$ cat src/rtl/dmem_ctrl_if.sv
// SRAM bus between the data-memory controller and an asynchronous SRAM.
// The controller drives address, data, byte lanes and active-low strobes;
// the SRAM returns read data.
interface dmem_ctrl_if;
    logic [19:0] sram_addr_o;
    logic [31:0] sram_wdata_o;
    logic [31:0] sram_rdata_i;
    logic        sram_ce_n_o;
    logic        sram_oe_n_o;
    logic        sram_we_n_o;
    logic [3:0]  sram_be_n_o;

    modport master (
        output sram_addr_o,
        output sram_wdata_o,
        output sram_ce_n_o,
        output sram_oe_n_o,
        output sram_we_n_o,
        output sram_be_n_o,
        input  sram_rdata_i
    );

    modport slave (
        input  sram_addr_o,
        input  sram_wdata_o,
        input  sram_ce_n_o,
        input  sram_oe_n_o,
        input  sram_we_n_o,
        input  sram_be_n_o,
        output sram_rdata_i
    );
endinterface

$ cat src/rtl/dmem_ctrl.sv
// Data-memory stage controller: turns execute-stage load/store ops into a
// fixed-length SRAM access (WAIT_CYCLES clocks) while holding the pipeline,
// then hands the load result (or the untouched ALU result) to write-back.
// Optional feature: define DMEM_ALIGN_CHECK_EN to reject misaligned LW/SW
// with a one-cycle align_err_o pulse instead of accessing the SRAM.
module dmem_ctrl #(
    parameter int unsigned WAIT_CYCLES = 2
) (
    input  logic        clk,
    input  logic        rst,
    input  logic [7:0]  mem_op_i,
    input  logic [31:0] mem_addr_i,
    input  logic [31:0] mem_data_i,
    input  logic [31:0] wdata_i,
    input  logic [4:0]  waddr_i,
    input  logic        we_i,
    output logic [31:0] wdata_o,
    output logic [4:0]  waddr_o,
    output logic        we_o,
    output logic        stall_req_o,
    output logic        align_err_o,
    dmem_ctrl_if.master sram
);

    localparam logic [7:0] MEM_NOP = 8'h00;
    localparam logic [7:0] MEM_LB  = 8'h20;
    localparam logic [7:0] MEM_LW  = 8'h23;
    localparam logic [7:0] MEM_SB  = 8'h28;
    localparam logic [7:0] MEM_SW  = 8'h2B;

    localparam logic [3:0] LAST_CNT = 4'(WAIT_CYCLES);

    typedef enum logic [1:0] {
        IDLE   = 2'd0,
        ACCESS = 2'd1,
        DONE   = 2'd2
    } state_t;

    state_t      state_q, state_d;
    logic [3:0]  cnt_q, cnt_d;
    logic [7:0]  op_q;
    logic [21:0] addr_q;
    logic [31:0] data_q;
    logic [4:0]  waddr_q;
    logic        we_q;
    logic [31:0] rdata_q;

    logic        req_valid;
    logic        req_word;
    logic        misaligned;
    logic        latch_en;
    logic        capture_en;
    logic        load_q;
    logic [7:0]  load_byte;
    logic [31:0] load_result;
    logic        addr_hi_unused;

    assign addr_hi_unused = ^mem_addr_i[31:22];

    // Decode the incoming op; NOP and unknown codes are plain ALU results.
    always_comb begin
        req_valid = 1'b0;
        req_word  = 1'b0;
        case (mem_op_i)
            MEM_LB, MEM_SB: req_valid = 1'b1;
            MEM_LW, MEM_SW: begin
                req_valid = 1'b1;
                req_word  = 1'b1;
            end
            MEM_NOP: req_valid = 1'b0;
            default: req_valid = 1'b0;
        endcase
    end

`ifdef DMEM_ALIGN_CHECK_EN
    assign misaligned = req_word && (mem_addr_i[1:0] != 2'b00);
`else
    assign misaligned = 1'b0;
`endif

    assign load_q = (op_q == MEM_LB) || (op_q == MEM_LW);

    // Pick the addressed byte lane of the captured word and build the result.
    always_comb begin
        load_byte = 8'h00;
        case (addr_q[1:0])
            2'd0: load_byte = rdata_q[7:0];
            2'd1: load_byte = rdata_q[15:8];
            2'd2: load_byte = rdata_q[23:16];
            2'd3: load_byte = rdata_q[31:24];
            default: load_byte = 8'h00;
        endcase
        if (op_q == MEM_LB) begin
            load_result = {{24{load_byte[7]}}, load_byte};
        end else begin
            load_result = rdata_q;
        end
    end

    // State register, access counter and the request/read-data holding registers.
    always_ff @(posedge clk) begin
        if (rst) begin
            state_q <= IDLE;
            cnt_q   <= 4'd0;
            op_q    <= MEM_NOP;
            addr_q  <= 22'd0;
            data_q  <= 32'd0;
            waddr_q <= 5'd0;
            we_q    <= 1'b0;
            rdata_q <= 32'd0;
        end else begin
            state_q <= state_d;
            cnt_q   <= cnt_d;
            if (latch_en) begin
                op_q    <= mem_op_i;
                addr_q  <= mem_addr_i[21:0];
                data_q  <= mem_data_i;
                waddr_q <= waddr_i;
                we_q    <= we_i;
            end
            if (capture_en) begin
                rdata_q <= sram.sram_rdata_i;
            end
        end
    end

    // Next state: accept in IDLE, count WAIT_CYCLES access clocks, one DONE clock.
    always_comb begin
        state_d    = state_q;
        cnt_d      = cnt_q;
        latch_en   = 1'b0;
        capture_en = 1'b0;
        case (state_q)
            IDLE: begin
                if (req_valid && !misaligned) begin
                    state_d  = ACCESS;
                    cnt_d    = 4'd1;
                    latch_en = 1'b1;
                end
            end
            ACCESS: begin
                if (cnt_q >= LAST_CNT) begin
                    state_d    = DONE;
                    cnt_d      = 4'd0;
                    capture_en = load_q;
                end else begin
                    cnt_d = cnt_q + 4'd1;
                end
            end
            DONE: begin
                state_d = IDLE;
            end
            default: begin
                state_d = IDLE;
                cnt_d   = 4'd0;
            end
        endcase
    end

    // Outputs: pipeline hand-off and SRAM strobes; reset forces everything quiet.
    always_comb begin
        wdata_o           = wdata_i;
        waddr_o           = waddr_i;
        we_o              = we_i;
        stall_req_o       = 1'b0;
        align_err_o       = 1'b0;
        sram.sram_addr_o  = mem_addr_i[21:2];
        sram.sram_wdata_o = 32'd0;
        sram.sram_ce_n_o  = 1'b1;
        sram.sram_oe_n_o  = 1'b1;
        sram.sram_we_n_o  = 1'b1;
        sram.sram_be_n_o  = 4'b1111;
        case (state_q)
            IDLE: begin
                if (req_valid) begin
                    if (misaligned) begin
                        align_err_o = 1'b1;
                        if (mem_op_i == MEM_LW) begin
                            we_o = 1'b0;
                        end
                    end else begin
                        stall_req_o = 1'b1;
                        we_o        = 1'b0;
                    end
                end
            end
            ACCESS: begin
                stall_req_o      = 1'b1;
                we_o             = 1'b0;
                sram.sram_addr_o = addr_q[21:2];
                sram.sram_ce_n_o = 1'b0;
                if (load_q) begin
                    sram.sram_oe_n_o = 1'b0;
                    sram.sram_be_n_o = 4'b0000;
                end else if (op_q == MEM_SB) begin
                    sram.sram_we_n_o  = 1'b0;
                    sram.sram_wdata_o = {4{data_q[7:0]}};
                    sram.sram_be_n_o  = ~(4'b0001 << addr_q[1:0]);
                end else begin
                    sram.sram_we_n_o  = 1'b0;
                    sram.sram_wdata_o = data_q;
                    sram.sram_be_n_o  = 4'b0000;
                end
            end
            DONE: begin
                if (load_q) begin
                    wdata_o = load_result;
                    waddr_o = waddr_q;
                    we_o    = we_q;
                end
            end
            default: begin
                stall_req_o = 1'b0;
            end
        endcase
        if (rst) begin
            wdata_o           = 32'd0;
            waddr_o           = 5'd0;
            we_o              = 1'b0;
            stall_req_o       = 1'b0;
            align_err_o       = 1'b0;
            sram.sram_addr_o  = 20'd0;
            sram.sram_wdata_o = 32'd0;
            sram.sram_ce_n_o  = 1'b1;
            sram.sram_oe_n_o  = 1'b1;
            sram.sram_we_n_o  = 1'b1;
            sram.sram_be_n_o  = 4'b1111;
        end
    end

endmodule

$ cat src/flat_wrapper.sv
// flat-port wrapper written by rule: the top's interface ports become plain ports
module dmem_ctrl_flat 
#(
    parameter int unsigned WAIT_CYCLES = 2
)
  (clk, rst, mem_op_i, mem_addr_i, mem_data_i, wdata_i, waddr_i, we_i, wdata_o, waddr_o, we_o, stall_req_o, align_err_o, sram_sram_addr_o, sram_sram_wdata_o, sram_sram_ce_n_o, sram_sram_oe_n_o, sram_sram_we_n_o, sram_sram_be_n_o, sram_sram_rdata_i);
  dmem_ctrl_if sram_i ();
  input  logic clk;
  input  logic rst;
  input  logic [7:0] mem_op_i;
  input  logic [31:0] mem_addr_i;
  input  logic [31:0] mem_data_i;
  input  logic [31:0] wdata_i;
  input  logic [4:0] waddr_i;
  input  logic we_i;
  output logic [31:0] wdata_o;
  output logic [4:0] waddr_o;
  output logic we_o;
  output logic stall_req_o;
  output logic align_err_o;
  output wire logic [$bits(sram_i.sram_addr_o)-1:0] sram_sram_addr_o;
  output wire logic [$bits(sram_i.sram_wdata_o)-1:0] sram_sram_wdata_o;
  output wire logic [$bits(sram_i.sram_ce_n_o)-1:0] sram_sram_ce_n_o;
  output wire logic [$bits(sram_i.sram_oe_n_o)-1:0] sram_sram_oe_n_o;
  output wire logic [$bits(sram_i.sram_we_n_o)-1:0] sram_sram_we_n_o;
  output wire logic [$bits(sram_i.sram_be_n_o)-1:0] sram_sram_be_n_o;
  input wire logic [$bits(sram_i.sram_rdata_i)-1:0] sram_sram_rdata_i;
  assign sram_sram_addr_o = sram_i.sram_addr_o;
  assign sram_sram_wdata_o = sram_i.sram_wdata_o;
  assign sram_sram_ce_n_o = sram_i.sram_ce_n_o;
  assign sram_sram_oe_n_o = sram_i.sram_oe_n_o;
  assign sram_sram_we_n_o = sram_i.sram_we_n_o;
  assign sram_sram_be_n_o = sram_i.sram_be_n_o;
  assign sram_i.sram_rdata_i = sram_sram_rdata_i;
  dmem_ctrl #(.WAIT_CYCLES(WAIT_CYCLES)) u_core (.clk(clk), .rst(rst), .mem_op_i(mem_op_i), .mem_addr_i(mem_addr_i), .mem_data_i(mem_data_i), .wdata_i(wdata_i), .waddr_i(waddr_i), .we_i(we_i), .wdata_o(wdata_o), .waddr_o(waddr_o), .we_o(we_o), .stall_req_o(stall_req_o), .align_err_o(align_err_o), .sram(sram_i));
endmodule
$ cat config.mk
export PLATFORM = asap7
export DESIGN_NAME = dmem_ctrl_flat
export DESIGN_NICKNAME = d
export VERILOG_FILES = /design/src/rtl/dmem_ctrl_if.sv /design/src/rtl/dmem_ctrl.sv /design/src/flat_wrapper.sv
export SDC_FILE = /design/constraint.sdc
export NUM_CORES = 1
export LEC_CHECK = 0
export BUFFER_PORTS_ARGS = -buffer_cell BUFx2_ASAP7_75t_R
export CAP_MARGIN = 0
export CORE_MARGIN = 0.75
export CORE_UTILIZATION = 56
export CORNER = BC
export DETAILED_ROUTE_END_ITERATION = 8
export GPL_TIMING_DRIVEN = 1
export PLACE_DENSITY = 0.88
export SLEW_MARGIN = 20
export SYNTH_ARGS = -nofsm -noshare
export SYNTH_HDL_FRONTEND = slang
export SYNTH_SLANG_ARGS = --single-unit
$ cat constraint.sdc
# times in ps, capacitances in fF
create_clock -name clk -period 365 [get_ports clk]
set_input_delay 54.75 -clock clk [delete_from_list [all_inputs] [get_ports clk]]
set_output_delay 54.75 -clock clk [all_outputs]
set_load 5 [all_outputs]
$ cat asap7_excerpts/config.mk
# Excerpt of asap7/config.mk
# A value set with ?= is a default, which the design's own settings replace.
export DONT_USE_CELLS          = *x1p*_ASAP7* *xp*_ASAP7*
export DONT_USE_CELLS          += SDF* ICG*
export PLACE_DENSITY ?= 0.60
export MIN_ROUTING_LAYER       ?= M2
export MIN_CLK_ROUTING_LAYER   ?= M4
export MAX_ROUTING_LAYER       ?= M7
$ cat asap7_excerpts/tech.lef
# Excerpt of asap7/lef/asap7_tech_1x_201209.lef
LAYER M2
  TYPE ROUTING ;
  DIRECTION HORIZONTAL ;
  WIDTH 0.018 ;
  PITCH 0.045 0.036 ;
END M2
LAYER M3
  TYPE ROUTING ;
  DIRECTION VERTICAL ;
  PITCH 0.036 ;
  WIDTH 0.018 ;
END M3
LAYER M4
  TYPE ROUTING ;
  DIRECTION HORIZONTAL ;
  PITCH 0.048 ;
  WIDTH 0.024 ;
END M4
LAYER M5
  TYPE ROUTING ;
  DIRECTION VERTICAL ;
  PITCH 0.048 ;
  WIDTH 0.024 ;
END M5
LAYER M6
  TYPE ROUTING ;
  DIRECTION HORIZONTAL ;
  PITCH 0.064 ;
  WIDTH 0.032 ;
END M6
LAYER M7
  TYPE ROUTING ;
  DIRECTION VERTICAL ;
  PITCH 0.064 ;
  WIDTH 0.032 ;
  TYPE ROUTING ;
  DIRECTION VERTICAL ;
END M7
# Excerpt of asap7/lef/asap7sc7p5t_28_R_1x_220121a.lef
SITE asap7sc7p5t
  CLASS CORE ;
  SIZE 0.054 BY 0.270 ;
END asap7sc7p5t
$ cat asap7_excerpts/setRC.tcl
# Excerpt of asap7/setRC.tcl
# Resistance in kohm and capacitance in fF, per um of wire. Final timing uses extracted values instead.
set_layer_rc -layer M2 -resistance 4.62311E-02 -capacitance 1.84542E-01
set_layer_rc -layer M3 -resistance 3.63251E-02 -capacitance 1.53955E-01
set_layer_rc -layer M4 -resistance 2.03083E-02 -capacitance 1.89434E-01
set_layer_rc -layer M5 -resistance 1.93005E-02 -capacitance 1.71593E-01
set_layer_rc -layer M6 -resistance 1.18619E-02 -capacitance 1.76146E-01
set_layer_rc -layer M7 -resistance 1.25311E-02 -capacitance 1.47030E-01
set_wire_rc -signal -resistance 3.23151E-02 -capacitance 1.73323E-01
set_wire_rc -clock -resistance 5.13971E-02 -capacitance 1.44549E-01
$ cat asap7_excerpts/cells.lib
/* Excerpt of the cell library that the flow read, with its values unchanged. Cells: for some kinds
   of gate, the type with the most instances after synthesis (run 1). Some cells of the worst setup
   path after layout (run 1) are included. Delay tables are given for some arcs of that path, cut to
   the rows and columns near its slews and loads. Where several tables fit an arc's edges, the
   slowest sets its delay; tables that set no delay on this path are left out. Units and nominal
   conditions, the same in each file, are given once. Everything else is left out. */
/* asap7/lib/NLDM/asap7sc7p5t_AO_RVT_FF_nldm_211120.lib.gz */
library (asap7sc7p5t_AO_RVT_FF_nldm_211120) {
  delay_model : table_lookup;
  capacitive_load_unit (1,ff);
  leakage_power_unit : "1pW";
  time_unit : "1ps";
  voltage_unit : "1V";
  input_threshold_pct_fall : 50;
  input_threshold_pct_rise : 50;
  nom_temperature : 0;
  nom_voltage : 0.77;
  output_threshold_pct_fall : 50;
  output_threshold_pct_rise : 50;
  slew_lower_threshold_pct_fall : 10;
  slew_lower_threshold_pct_rise : 10;
  slew_upper_threshold_pct_fall : 90;
  slew_upper_threshold_pct_rise : 90;
  operating_conditions (PVT_0P77V_0C) {
    process : 1;
    temperature : 0;
    voltage : 0.77;
  }
  lu_table_template (delay_template_7x7_x1) {
    variable_1 : input_net_transition;
    variable_2 : total_output_net_capacitance;
  }
  cell (AO21x1_ASAP7_75t_R) {
    area : 0.08748;
    pin (Y) {
      direction : output;
      function : "(A1 * A2) + (B)";
      timing () {
        related_pin : "B";
        timing_sense : positive_unate;
        timing_type : combinational;
        when : "(!A1 * A2)";
        cell_fall (delay_template_7x7_x1) {
          index_1 ("20, 40, 80, 160");
          index_2 ("2.88, 5.76, 11.52, 23.04");
          values ( \
            "24.1997, 31.1317, 44.5267, 71.1549", \
            "27.5874, 34.5734, 48.0512, 74.688", \
            "32.6428, 39.769, 53.2913, 80.0352", \
            "40.5847, 47.8101, 61.3779, 88.0961" \
          );
        }
      }
    }
    pin (A1) {
      direction : input;
      capacitance : 0.620008;
      rise_capacitance : 0.620008;
      fall_capacitance : 0.611597;
    }
    pin (A2) {
      direction : input;
      capacitance : 0.634173;
      rise_capacitance : 0.634173;
      fall_capacitance : 0.634001;
    }
    pin (B) {
      direction : input;
      capacitance : 0.634463;
      rise_capacitance : 0.626818;
      fall_capacitance : 0.634463;
    }
  }
  cell (AOI21x1_ASAP7_75t_R) {
    area : 0.11664;
    pin (Y) {
      direction : output;
      function : "(!A1 * !B) + (!A2 * !B)";
      timing () {
        related_pin : "B";
        timing_sense : negative_unate;
        timing_type : combinational;
        when : "(A1 * !A2)";
        cell_rise (delay_template_7x7_x1) {
          index_1 ("20, 40");
          index_2 ("0.72, 1.44, 2.88");
          values ( \
            "11.4443, 13.8547, 17.8818", \
            "14.6526, 17.8209, 23.0963" \
          );
        }
      }
    }
    pin (A1) {
      direction : input;
      capacitance : 1.23979;
      rise_capacitance : 1.22328;
      fall_capacitance : 1.23979;
    }
    pin (A2) {
      direction : input;
      capacitance : 1.08977;
      rise_capacitance : 1.08884;
      fall_capacitance : 1.08977;
    }
    pin (B) {
      direction : input;
      capacitance : 1.24162;
      rise_capacitance : 1.24162;
      fall_capacitance : 1.23913;
    }
  }
}
/* asap7/lib/NLDM/asap7sc7p5t_INVBUF_RVT_FF_nldm_220122.lib.gz */
library (asap7sc7p5t_INVBUF_RVT_FF_nldm_211120) {
  lu_table_template (delay_template_7x7_x1) {
    variable_1 : input_net_transition;
    variable_2 : total_output_net_capacitance;
  }
  cell (BUFx2_ASAP7_75t_R) {
    area : 0.0729;
    leakage_power () {
      value : 86.9786;
    }
    pin (Y) {
      direction : output;
      function : "A";
      timing () {
        related_pin : "A";
        timing_sense : positive_unate;
        timing_type : combinational;
        cell_rise (delay_template_7x7_x1) {
          index_1 ("5, 10, 20");
          index_2 ("2.88, 5.76");
          values ( \
            "15.1458, 19.2469", \
            "16.6819, 20.7855", \
            "19.4002, 23.4934" \
          );
        }
      }
    }
    pin (A) {
      direction : input;
      capacitance : 0.577042;
      rise_capacitance : 0.577042;
      fall_capacitance : 0.576706;
    }
  }
  cell (INVx1_ASAP7_75t_R) {
    area : 0.04374;
    pin (Y) {
      direction : output;
      function : "!A";
      timing () {
        related_pin : "A";
        timing_sense : negative_unate;
        timing_type : combinational;
        cell_fall (delay_template_7x7_x1) {
          index_1 ("10, 20, 40");
          index_2 ("2.88, 5.76, 11.52");
          values ( \
            "11.3697, 17.9746, 31.2557", \
            "14.3589, 21.2492, 34.4354", \
            "18.6943, 27.2499, 40.9069" \
          );
        }
      }
    }
    pin (A) {
      direction : input;
      capacitance : 0.683716;
      rise_capacitance : 0.683678;
      fall_capacitance : 0.683716;
    }
  }
}
/* asap7/lib/NLDM/asap7sc7p5t_OA_RVT_FF_nldm_211120.lib.gz */
library (asap7sc7p5t_OA_RVT_FF_nldm_211120) {
  cell (OA211x2_ASAP7_75t_R) {
    area : 0.11664;
    leakage_power () {
      value : 109.87;
    }
    pin (Y) {
      direction : output;
      function : "(A1 * B * C) + (A2 * B * C)";
    }
    pin (A1) {
      direction : input;
      capacitance : 0.541166;
      rise_capacitance : 0.536639;
      fall_capacitance : 0.541166;
    }
    pin (A2) {
      direction : input;
      capacitance : 0.570419;
      rise_capacitance : 0.570067;
      fall_capacitance : 0.570419;
    }
    pin (B) {
      direction : input;
      capacitance : 0.437017;
      rise_capacitance : 0.437017;
      fall_capacitance : 0.430291;
    }
    pin (C) {
      direction : input;
      capacitance : 0.447261;
      rise_capacitance : 0.447261;
      fall_capacitance : 0.439142;
    }
  }
}
/* asap7/lib/NLDM/asap7sc7p5t_SIMPLE_RVT_FF_nldm_211120.lib.gz */
library (asap7sc7p5t_SIMPLE_RVT_FF_nldm_250407) {
  lu_table_template (delay_template_7x7) {
    variable_1 : input_net_transition;
    variable_2 : total_output_net_capacitance;
  }
  cell (NAND2x1_ASAP7_75t_R) {
    area : 0.08748;
    cell_leakage_power : 73.0228;
    leakage_power () {
      value : 73.0228;
    }
    pin (Y) {
      direction : output;
      function : "(!A) + (!B)";
    }
    pin (A) {
      direction : input;
      capacitance : 1.07898;
      rise_capacitance : 1.07898;
      fall_capacitance : 1.04531;
    }
    pin (B) {
      direction : input;
      capacitance : 1.08055;
      rise_capacitance : 1.07894;
      fall_capacitance : 1.08055;
    }
  }
  cell (OR3x1_ASAP7_75t_R) {
    area : 0.08748;
    pin (Y) {
      direction : output;
      function : "(A) + (B) + (C)";
      timing () {
        related_pin : "A";
        timing_sense : positive_unate;
        timing_type : combinational;
        cell_fall (delay_template_7x7) {
          index_1 ("10, 20, 40, 80");
          index_2 ("5.76, 11.52");
          values ( \
            "33.4353, 47.1098", \
            "36.2849, 49.9621", \
            "41.0852, 54.8386", \
            "47.8224, 61.7935" \
          );
        }
      }
    }
    pin (A) {
      direction : input;
      capacitance : 0.653695;
      rise_capacitance : 0.653695;
      fall_capacitance : 0.652467;
    }
    pin (B) {
      direction : input;
      capacitance : 0.613187;
      rise_capacitance : 0.60146;
      fall_capacitance : 0.613187;
    }
    pin (C) {
      direction : input;
      capacitance : 0.646268;
      rise_capacitance : 0.633163;
      fall_capacitance : 0.646268;
    }
  }
}
/* asap7/lib/NLDM/asap7sc7p5t_SEQ_RVT_FF_nldm_220123.lib */
library (asap7sc7p5t_SEQ_RVT_FF_nldm_220123) {
  lu_table_template (delay_template_7x7) {
    variable_1 : input_net_transition;
    variable_2 : total_output_net_capacitance;
  }
  cell (DFFHQNx1_ASAP7_75t_R) {
    area : 0.2916;
    leakage_power () {
      value : 150.698;
    }
    pin (QN) {
      direction : output;
      function : "IQN";
      timing () {
        related_pin : "CLK";
        timing_sense : non_unate;
        timing_type : rising_edge;
        cell_rise (delay_template_7x7) {
          index_1 ("10, 20, 40");
          index_2 ("1.44, 2.88, 5.76");
          values ( \
            "38.6193, 44.0722, 53.2093", \
            "41.225, 46.6707, 55.7888", \
            "44.9369, 50.3807, 59.4977" \
          );
        }
      }
    }
    pin (CLK) {
      direction : input;
      capacitance : 0.52201;
      rise_capacitance : 0.517449;
      fall_capacitance : 0.52201;
    }
    pin (D) {
      direction : input;
      capacitance : 0.62135;
      rise_capacitance : 0.62135;
      fall_capacitance : 0.619256;
    }
    ff (IQN,IQNN) {
      clocked_on : "CLK";
      next_state : "!D";
    }
  }
}
Use of the excerpt's cells after synthesis (run 1)

Instances and area:

| cell             | count | area (um^2) |
|---|---|---|
| NAND2x1          | 137   | 11.985 |
| OA211x2          | 120   | 13.997 |
| DFFHQNx1         | 104   | 30.326 |
| BUFx2            | 59    | 4.301 |
| AOI21x1          | 53    | 6.182 |
| AO21x1           | 45    | 3.937 |
| INVx1            | 17    | 0.744 |
| OR3x1            | 4     | 0.350 |
| other types (21) | 116   | 13.895 |
| all cells        | 655   | 85.716 |

Cell delays on the worst setup path of the routed design (run 1)

With extracted wires. A load is pins plus wire; the timer also models wire resistance, so a delay can differ from the table's value at that load.

Path kind: reg2out
Launch clock arrival: 49.2 ps

Arc by arc:

| cell     | timing arc | edges        | wire delay to the input (ps) | input slew (ps) | fanout | output load (fF) | arc delay (ps) |
|---|---|---|---|---|---|---|---|
| DFFHQNx1 | CLK -> QN  | rise -> rise | 0.0                          | 21.6            | 3      | 2.49             | 45.4 |
| INVx1    | A -> Y     | rise -> fall | 0.1                          | 23.8            | 7      | 5.09             | 20.5 |
| OR3x1    | A -> Y     | fall -> fall | 0.4                          | 30.4            | 7      | 6.32             | 39.6 |
| AO21x1   | B -> Y     | fall -> fall | 0.8                          | 37.6            | 17     | 16.76            | 56.5 |
| AO21x1   | B -> Y     | fall -> fall | 5.5                          | 94.2            | 3      | 4.80             | 38.3 |
| AOI21x1  | B -> Y     | fall -> rise | 0.9                          | 29.6            | 1      | 0.83             | 13.4 |
| BUFx2    | A -> Y     | rise -> rise | 0.1                          | 19.1            | 1      | 5.17             | 22.2 |

Data arrival time: 293.3 ps
Required time: 310.2 ps
Slack: 17.0 ps

==> results.py, run 1 <==
metrics = {
    "worst_setup_path": {
        "critical_path.cell_chain": "INVx1 > OR3x1 > AO21x1 > AO21x1 > AOI21x1 > BUFx2",
        "path_class": "reg2out",
        "end_kind": "primary output",
        "cp.depth": 6,
        "required_ps": 310,
        "crit_buf_inv": 2,
        "r2r_setup_slack_ps": 107,
        "worstPathArrival_ps": 293,
        "cp_max_fo": 17,
        "r2r_end": "u_core.rdata_q[16]$_SDFFE_PP0P_",
        "worstSetupEndpoint": "sram_sram_wdata_o[14]",
        "rr_startpoint": "u_core.state_q[0]$_SDFFE_PP0P_",
        "critical_path.startpoint": "u_core.state_q[1]$_SDFFE_PP0P_",
        "worst_path_max_delay_cell": "AO21x1",
        "path_common_cell": "AO21x1",
        "worst-r2r-cell-count": 6,
        "cp-start-kind": "flip-flop",
        "crit_family": "compound AO/OA/AOI/OAI gates",
        "slowest_delay_ps": 56,
    },
    "finish": {
        "n_fill_cell": 744,
        "seq_area_um2": 30.3,
        "fin_nets": 987,
        "area_growth_pct": 20.3,
        "final_layout_size_suffix_gt1_share_pct": 49.9,
        "insertedDiodeCount": 0,
        "multi_input_area_um2": 48.9,
    },
    "synth": {
        "yosysTopAreaCell": "DFFHQNx1",
        "ys_seq_area_share_pct": 35.4,
        "synth.distinct_cells": 29,
        "dominantRegCellSynth": "DFFHQNx1",
        "synthCells": 655,
        "synthesis.nets": 799,
        "post-synth-top-count-cell": "NAND2x1",
        "yosysWarnings": 1,
        "synth_common_cells": "NAND2x1, OA211x2, DFFHQNx1",
        "synth-seq-cells": 104,
        "synth.area.top_cells": "DFFHQNx1, OA211x2, NAND2x1",
        "postSynthAreaPerCell_um2": 0.131,
        "synth_async_sr_flop_share_pct": 0,
        "synthesis.area_um2": 85.7,
        "synth_top_area_share_pct": 35.4,
    },
    "placed_design": {
        "hpwl_mm": 1.49,
        "pre_cts_slack_ps": 56.2,
        "gp_congestion": 0.623,
        "place.port_buffers": 231,
    },
    "clock_tree": {
        "clock_latency_ps": 49,
        "clockBufferDepth": 2,
        "path_clk_slew_ps": 22,
        "clkSinkCount": 104,
        "htreeDepth": 3,
        "root_buffer": "BUFx4",
        "cts_tree": "built",
        "cts_setup_buffers": 0,
        "numCtsBuffers": 9,
    },
    "timing": {
        "rsz0062_at_grt": "false",
        "whs_ps": 20.8,
        "fmaxAchievable_mhz": 2870,
        "fin_skew_ps": 3.31,
        "setup_slack_ps": 17.0,
        "finalHoldViolCount": 0,
        "worst_slew_pin_slew_ps": 132,
        "setup-tns-final_ps": 0,
        "fin_crit_sh_pct": 95.3,
        "timing.final.crit_period_ps": 348,
        "slew_headroom_pct": 58.6,
        "report.final.slew_viol_count": 0,
        "setup_violations": 0,
    },
    "routing": {
        "antenna_left": 0,
        "dr.pass1.iters": 3,
        "drc_errors": 0,
        "wl_per_cell_um": 2.10,
        "drt_iter0_drc": 174,
        "route.vias.total": 7043,
        "drt-total-wl_mm": 1.97,
        "via_per_inst": 7.51,
    },
    "global_route": {
        "grt_use_total_pct": 12.3,
        "grt_pass1_vias": 6706,
        "grt_overflow": 0,
        "grt_max_degree": 53,
        "grt_pass1_wl_mm": 3.10,
    },
    "power_and_ir_drop": {
        "ir_worst_vdd_uv": 3220,
        "power_density_nw_per_um2": 8010,
        "p_leak_nw": 65.0,
        "p_total_mw": 0.826,
    },
    "hold_path": {
        "hold_class": "in2reg",
    },
    "floorplanning": {
        "die_area_um2": 192,
        "io_pins": 243,
        "coreArea_um2": 150,
        "start_util_pct": 57.3,
        "die_h_um": 13.9,
        "rows": 45,
        "die_w_um": 13.9,
    },
    "run": {
        "drv_cap": 0,
    },
    "outcome": {
        "status": "finished clean",
    },
}
==> worst min path at each step <==
| stage | start | cells past startpoint | end | slack (ps) |
|---|---|---|---|---|
| 3_3_place_gp | u_core.op_q[5]$_SDFFE_PP0P_ | 1 | u_core.op_q[5]$_SDFFE_PP0P_ | 39 |
| 2_1_floorplan | u_core.op_q[5]$_SDFFE_PP0P_ | 1 | u_core.op_q[5]$_SDFFE_PP0P_ | 37 |
| 6_report | rst | 2 | u_core.state_q[0]$_SDFFE_PP0P_ | 21 |
| 3_5_place_dp | u_core.op_q[5]$_SDFFE_PP0P_ | 1 | u_core.op_q[5]$_SDFFE_PP0P_ | 39 |
| 5_1_grt | rst | 2 | u_core.op_q[5]$_SDFFE_PP0P_ | 19 |
| 4_1_cts | rst | 2 | u_core.op_q[5]$_SDFFE_PP0P_ | 19 |
==> timing repair <==
| action | in CTS | in global routing |
|---|---|---|
| resized for setup | 0 | 0 |
| setup endpoints to repair | 0 | 25 |
| hold buffers | 0 | 0 |
==> registers in the layout (all words and copies together), names as in the netlist <==
signal	cells
u_core.addr_q	22
u_core.waddr_q	5
u_core.we_q	1
u_core.data_q	32
u_core.state_q	2
u_core.rdata_q	32
u_core.op_q	8
u_core.cnt_q	2
==> cell type report <==
class / instances / area share (%)
tie: 1 / 0.0424
inverter: 17 / 0.750
multi-input combinational: 464 / 47.5
tap: 90 / 2.55
sequential: 104 / 29.4
timing repair buffer: 246 / 17.9
clock buffer: 15 / 1.75
clock inverter: 1 / 0.0707
==> cells in the final DEF, fill, tap and decap left out, types with 9 or more instances in the layout <==
| cell | synthesis | final |
|---|---|---|
| INVx1 | 17 | 16 |
| NOR2x1 | 15 | 15 |
| NAND2x1 | 137 | 137 |
| BUFx3 | 5 | 9 |
| OAI21x1 | 25 | 25 |
| BUFx4 | 1 | 9 |
| OA211x2 | 120 | 120 |
| OA21x2 | 11 | 12 |
| DFFHQNx1 | 104 | 104 |
| BUFx2 | 59 | 234 |
| AOI21x1 | 53 | 53 |
| AO21x1 | 45 | 45 |
| AND2x2 | 9 | 9 |
==> metrics by stage <==
stage | instance area [um^2] | util (%) | instances
final | 103 | 68.9 | 938
after CTS | 103 | 68.8 | 937
after detailed placement | 101 | 67.6 | 921
after global placement | 101 | 67.6 | 921
after floorplan | 85.7 | - | 655
after global routing | 103 | 68.9 | 938
==> logic make-up (layout without fill, tap and decap cells) <==
kind of cell    Yosys count  after routing  share of synthesized area [%]
buf+inv                  87            279                           7.64
simple gates            184            184                           19.0
compound gates          277            278                           37.5
other cells               1              1                         0.0510
xor+xnor                  2              2                          0.374
flops                   104            104                           35.4
==> where the power goes <==
group / leakage, nW / switching (mW) / internal [mW]
Clock: 1.49 / 0.140 / 0.120
Sequential: 17.2 / 0.00442 / 0.433
Combinational: 46.3 / 0.0681 / 0.0602
Total: 65.0 / 0.213 / 0.613
==> layer usage <==
metal	track usage, %	up-vias	wire length [um]
M1	-	2713	-
M2	26.4	3635	687
M3	23.4	513	920
M4	4.35	182	201
M5	6.43	0	164
M6	0	0	0
M7	0	-	0
Note: power is estimated with default switching activity, not from simulation.
==> inputs of run 2 (changes only) <==
--- a/config.mk
+++ b/config.mk
@@ -8,11 +8,11 @@
 export BUFFER_PORTS_ARGS = -buffer_cell BUFx2_ASAP7_75t_R
 export CAP_MARGIN = 0
 export CORE_MARGIN = 0.75
-export CORE_UTILIZATION = 56
+export CORE_UTILIZATION = 35
 export CORNER = BC
 export DETAILED_ROUTE_END_ITERATION = 8
 export GPL_TIMING_DRIVEN = 1
-export PLACE_DENSITY = 0.88
+export PLACE_DENSITY = 0.6
 export SLEW_MARGIN = 20
 export SYNTH_ARGS = -nofsm -noshare
 export SYNTH_HDL_FRONTEND = slang
==> constraint.sdc (replaced) <==
# times in ps, capacitances in fF
create_clock -name clk -period 350 [get_ports clk]
set_input_delay 52.5 -clock clk [delete_from_list [all_inputs] [get_ports clk]]
set_output_delay 52.5 -clock clk [all_outputs]
set_load 5 [all_outputs]
==> run 2 against run 1 <==
Non-clock buffer count is 9 higher. Global-route usage is 3.4 points lower. Largest power group unchanged. Cell count is 3.4% higher. Combinational power is 5% higher. Largest cell class unchanged. Routed wire length is 12% higher. Sequential share of layout area is 0.55 points lower. Highest routed layer unchanged.
==> results.py, run 2 (same netlist as run 1, synthesis figures left out) <==
metrics = {
    "worst_setup_path": {
        "slowest_delay_ps": 73,
        "worstSetupEndpoint": "wdata_o[13]",
        "cp-start-kind": "flip-flop",
        "cp.depth": 7,
        "crit_buf_inv": 3,
        "worst_path_max_delay_cell": "DFFHQNx1",
        "required_ps": 298,
        "critical_path.startpoint": "u_core.addr_q[0]$_SDFFE_PP0P_",
        "r2r_setup_slack_ps": 95,
        "path_class": "reg2out",
        "end_kind": "primary output",
        "rr_startpoint": "u_core.state_q[0]$_SDFFE_PP0P_",
        "cp_max_fo": 14,
        "critical_path.cell_chain": "INVx1 > OA211x2 > NOR2x1 > OA21x2 > BUFx6f > AOI21x1 > BUFx2",
        "worst-r2r-cell-count": 6,
        "crit_family": "compound AO/OA/AOI/OAI gates",
        "worstPathArrival_ps": 280,
        "r2r_end": "u_core.rdata_q[7]$_SDFFE_PP0P_",
    },
    "finish": {
        "mostFrequentLayoutCell": "BUFx2",
        "design_area_um2": 105,
        "final_cells": 970,
        "fin_nets": 995,
        "reg.largest.list": "u_core.data_q (32), u_core.rdata_q (32), u_core.addr_q (22)",
        "final_layout_size_suffix_gt1_share_pct": 50.6,
        "final_cell_mix": "BUFx2, NAND2x1, OA211x2",
        "insertedDiodeCount": 0,
        "area_growth_pct": 22.6,
        "utilization_pct": 43.8,
    },
    "clock_tree": {
        "clock_latency_ps": 51,
        "clkSinkCount": 104,
        "clockBufferDepth": 2,
        "root_buffer": "BUFx4",
        "cts_tree": "built",
        "htreeDepth": 3,
        "path_clk_slew_ps": 26,
        "hold_buffers": 0,
        "numCtsBuffers": 9,
    },
    "floorplanning": {
        "die_w_um": 17.1,
        "start_util_pct": 35.7,
        "coreArea_um2": 240,
        "die_h_um": 17.1,
        "io_pins": 243,
        "die_area_um2": 294,
        "rows": 57,
    },
    "placed_design": {
        "gp_congestion": 0.572,
        "dpl.cell_count": 954,
        "hpwl_mm": 1.66,
        "place.port_buffers": 231,
        "dpl_cell_area_um2": 103,
    },
    "timing": {
        "slew_headroom_pct": 56.7,
        "fmaxAchievable_mhz": 3010,
        "report.final.slew_viol_count": 0,
        "setup_violations": 0,
        "rsz0062_at_grt": "false",
        "fin_skew_ps": 4.69,
        "fin_crit_sh_pct": 95.0,
        "setup-tns-final_ps": 0,
        "finalHoldViolCount": 0,
        "worst_slew_pin_slew_ps": 139,
        "timing.final.crit_period_ps": 333,
    },
    "power_and_ir_drop": {
        "power_density_nw_per_um2": 8370,
        "p_leak_nw": 66.2,
        "ir_worst_vdd_uv": 3350,
    },
    "routing": {
        "wl_m3_um": 951,
        "drc_errors": 0,
        "drt-total-wl_mm": 2.21,
        "wl_m4_um": 143,
        "wl_m2_um": 904,
        "wl_per_cell_um": 2.28,
        "via_per_inst": 7.23,
        "dr.pass1.iters": 3,
        "antenna_left": 0,
        "route.vias.total": 7009,
        "drt_iter0_drc": 192,
        "routed.top_layer": "M5",
    },
    "run": {
        "drv_cap": 0,
    },
    "global_route": {
        "grt_overflow": 0,
        "grt_pass1_vias": 6593,
        "grt_max_degree": 51,
        "grt_use_total_pct": 8.89,
        "grt_pass1_wl_mm": 3.38,
    },
    "outcome": {
        "status": "finished clean",
    },
    "hold_path": {
        "hold_class": "in2reg",
    },
}
-- run 2: layout make-up --
type                    instances  area (um^2)
fillers                      1292          135
multi-input cells             463         48.8
flip-flops and latches        104         30.3
repair buffers                255         19.3
well taps                     114         3.32
clock buffers                  11         1.43
clock inverters                 5        0.977
inverters                      17        0.773
tie cells                       1       0.0437
-- run 2: timing repair --
item,4_1_cts,5_1_grt
gates resized for setup,0,2
setup buffers,0,0
setup endpoints to repair,0,31
-- run 2: worst min path at each step --
stage,startpoint,end,slack [ps],cells past startpoint
after floorplan,u_core.op_q[5]$_SDFFE_PP0P_,u_core.op_q[5]$_SDFFE_PP0P_,37,1
after global placement,u_core.op_q[5]$_SDFFE_PP0P_,u_core.op_q[5]$_SDFFE_PP0P_,39,1
after detailed placement,u_core.op_q[5]$_SDFFE_PP0P_,u_core.op_q[5]$_SDFFE_PP0P_,40,1
after CTS,rst,u_core.state_q[0]$_SDFFE_PP0P_,14,2
after global routing,rst,u_core.op_q[5]$_SDFFE_PP0P_,15,2
final,rst,u_core.op_q[1]$_SDFFE_PP0P_,17,2
-- run 2: routing by layer --
metal	vias up	GRT usage, %
M7	-	0
M2	3693	20.5
M1	2727	-
M6	0	0
M4	186	2.57
M5	0	5.33
M3	403	15.7
-- run 2: worst register-to-register path, stage by stage (launching register included) --
cell	delay, ps
DFFHQNx1	51
INVx1	24
NAND2x1	23
OR4x2	56
BUFx6f	34
NAND2x1	38
OA211x2	21
-- run 2: metrics by stage --
| stage | power [mW] | worst slack [ps] | hold WS, ps |
|---|---|---|---|
| after floorplan | 0.553 | 71.0 | 37.1 |
| after global placement | 0.609 | 47.1 | 39.3 |
| after detailed placement | 0.609 | 46.7 | 39.7 |
| after CTS | 0.887 | 2.76 | 14.5 |
| after global routing | 0.903 | 6.28 | 15.0 |
| final | 0.879 | 17.4 | 17.2 |
-- run 2: report_power, final --
group	internal [mW]	switching, mW	leakage (nW)	total, mW
Combinational	0.0635	0.0710	47.4	0.135
Sequential	0.451	0.00460	17.2	0.456
Clock	0.117	0.171	1.63	0.289
==> inputs of run 3 (changes only) <==
--- a/config.mk
+++ b/config.mk
@@ -13,6 +13,7 @@
 export DETAILED_ROUTE_END_ITERATION = 8
 export GPL_TIMING_DRIVEN = 1
 export PLACE_DENSITY = 0.6
+export REMOVE_ABC_BUFFERS = 1
 export SLEW_MARGIN = 20
 export SYNTH_ARGS = -nofsm -noshare
 export SYNTH_HDL_FRONTEND = slang
==> run 3 against run 2 <==
Cell count decreased by 0.62%. Sequential cell count did not move. Largest cell class unchanged. Critical path depth unchanged. Largest power group unchanged. Utilization about the same.
==> results.py, run 3 (same netlist as run 1, synthesis figures left out) <==
metrics = {
    "outcome": {
        "status": "finished clean",
    },
    "placed_design": {
        "gp_congestion": 0.535,
        "pre_cts_slack_ps": 50.0,
        "place.port_buffers": 231,
        "hpwl_mm": 1.50,
        "dpl_cell_area_um2": 102,
    },
    "clock_tree": {
        "numCtsBuffers": 9,
        "root_buffer": "BUFx4",
        "clkSinkCount": 104,
        "hold_buffers": 0,
        "clock_latency_ps": 50,
        "cts_setup_buffers": 0,
        "cts_tree": "built",
        "htreeDepth": 3,
        "clockBufferDepth": 2,
        "ctsResizeCount": 0,
        "path_clk_slew_ps": 23,
    },
    "power_and_ir_drop": {
        "p_leak_nw": 66.4,
        "power_density_nw_per_um2": 8920,
        "ir_worst_vdd_uv": 3350,
    },
    "finish": {
        "final_layout_size_suffix_gt1_share_pct": 50.5,
        "final_cell_mix": "BUFx2, NAND2x1, OA211x2",
        "reg.largest.list": "u_core.data_q (32), u_core.rdata_q (32), u_core.addr_q (22)",
        "n_fill_cell": 1232,
        "area_growth_pct": 22.5,
        "mostFrequentLayoutCell": "BUFx2",
        "insertedDiodeCount": 0,
        "design_area_um2": 105,
        "fin_nets": 990,
    },
    "timing": {
        "timing.final.crit_period_ps": 337,
        "worst_slew_pin_slew_ps": 143,
        "fin_skew_ps": 3.33,
        "fin_crit_sh_pct": 96.2,
        "setup_violations": 0,
        "report.final.slew_viol_count": 0,
        "finalHoldViolCount": 0,
        "fmaxAchievable_mhz": 2970,
        "rsz0062_at_grt": "false",
        "setup_slack_ps": 13.2,
        "slew_headroom_pct": 55.2,
    },
    "floorplanning": {
        "die_h_um": 17.1,
        "rows": 57,
        "die_area_um2": 294,
        "die_w_um": 17.1,
        "coreArea_um2": 240,
        "io_pins": 243,
        "start_util_pct": 35.7,
    },
    "worst_setup_path": {
        "required_ps": 298,
        "r2r_end": "u_core.rdata_q[3]$_SDFFE_PP0P_",
        "end_kind": "primary output",
        "critical_path.startpoint": "u_core.op_q[2]$_SDFFE_PP0P_",
        "cp-start-kind": "flip-flop",
        "critical_path.cell_chain": "AND3x1 > AND4x1 > AND4x1 > BUFx3 > NAND2x1 > OAI22x1 > BUFx2",
        "worst_path_max_delay_cell": "DFFHQNx1",
        "path_class": "reg2out",
        "r2r_setup_slack_ps": 101,
        "rr_startpoint": "u_core.state_q[0]$_SDFFE_PP0P_",
        "cp_max_fo": 8,
        "slowest_delay_ps": 47,
        "worstSetupEndpoint": "wdata_o[6]",
        "worstPathArrival_ps": 284,
        "path_common_cell": "AND4x1",
        "worst-r2r-cell-count": 6,
    },
    "routing": {
        "dr.pass1.iters": 4,
        "drc_errors": 0,
        "route.vias.total": 6923,
        "via_per_inst": 7.18,
        "drt-total-wl_mm": 2.09,
        "wl_per_cell_um": 2.16,
        "drt_iter0_drc": 161,
        "antenna_left": 0,
    },
    "global_route": {
        "grt_max_degree": 81,
        "grt_pass1_vias": 6452,
        "grt_use_total_pct": 8.45,
        "grt_pass1_wl_mm": 3.25,
        "grt_overflow": 0,
    },
    "run": {
        "drv_cap": 0,
    },
    "hold_path": {
        "hold_class": "in2reg",
        "hold_depth": 2,
    },
}
## run 3: changes by cell type in the layout (fill, tap and decap cells not counted), sizes merged
cell,change
BUF,-2
CKINVDC,-2
INV,-2
## run 3: layer usage
metal	up-vias	share of wire (%)	track usage, %	wire [um]
M6	0	0	0	0
M2	3703	41	20.4	858
M5	0	4.2	2.93	88
M1	2716	-	-	-
M4	109	12	3.88	245
M3	395	43	14.6	893
M7	-	0	0	0
## run 3: final cells by class
class | count | area [um^2] | share of cell area [%]
clock buffers | 14 | 2.42 | 2.31
clock inverters | 1 | 0.102 | 0.0972
inverters | 17 | 0.773 | 0.736
multi-input cells | 463 | 49.1 | 46.7
flip-flops and latches | 104 | 30.3 | 28.9
well taps | 114 | 3.32 | 3.17
tie cells | 1 | 0.0437 | 0.0417
repair buffers | 250 | 18.9 | 18.0
## run 3: critical path: cells and delay by family (launching register included)
family                 cells  cell delay [ps]
AND/OR/NAND/NOR            4              118
buffers and inverters      2               48
flip-flops                 1               47
AO/OA/AOI/OAI              1               17
## run 3: through the flow
stage | utilization [%] | hold slack [ps] | total power, mW | instances | TNS, ps
finish | 43.7 | 18.2 | 0.937 | 964 | 0
global route | 43.7 | 15.4 | 0.959 | 964 | 0
CTS | 43.6 | 16.5 | 0.942 | 964 | 0
detailed placement | 42.6 | 39.4 | 0.608 | 949 | 0
global placement | 42.6 | 39.1 | 0.608 | 949 | 0
floorplan | - | 36.8 | 0.561 | 585 | -15496
## run 3: how the worst min path moves through the flow
stage / slack [ps] / start / to
floorplan: 37 / u_core.op_q[5]$_SDFFE_PP0P_ / u_core.op_q[5]$_SDFFE_PP0P_
global placement: 39 / u_core.op_q[5]$_SDFFE_PP0P_ / u_core.op_q[5]$_SDFFE_PP0P_
detailed placement: 39 / u_core.op_q[5]$_SDFFE_PP0P_ / u_core.op_q[5]$_SDFFE_PP0P_
CTS: 17 / rst / u_core.state_q[0]$_SDFFE_PP0P_
global route: 15 / mem_data_i[10] / u_core.data_q[10]$_SDFFE_PP0P_
finish: 18 / rst / u_core.state_q[0]$_SDFFE_PP0P_
## run 3: power breakdown
group,switching (mW),total [mW],internal (mW)
clock,0.159,0.347,0.188
sequential,0.00451,0.456,0.451
combinational,0.0711,0.134,0.0629
total,0.234,0.937,0.702
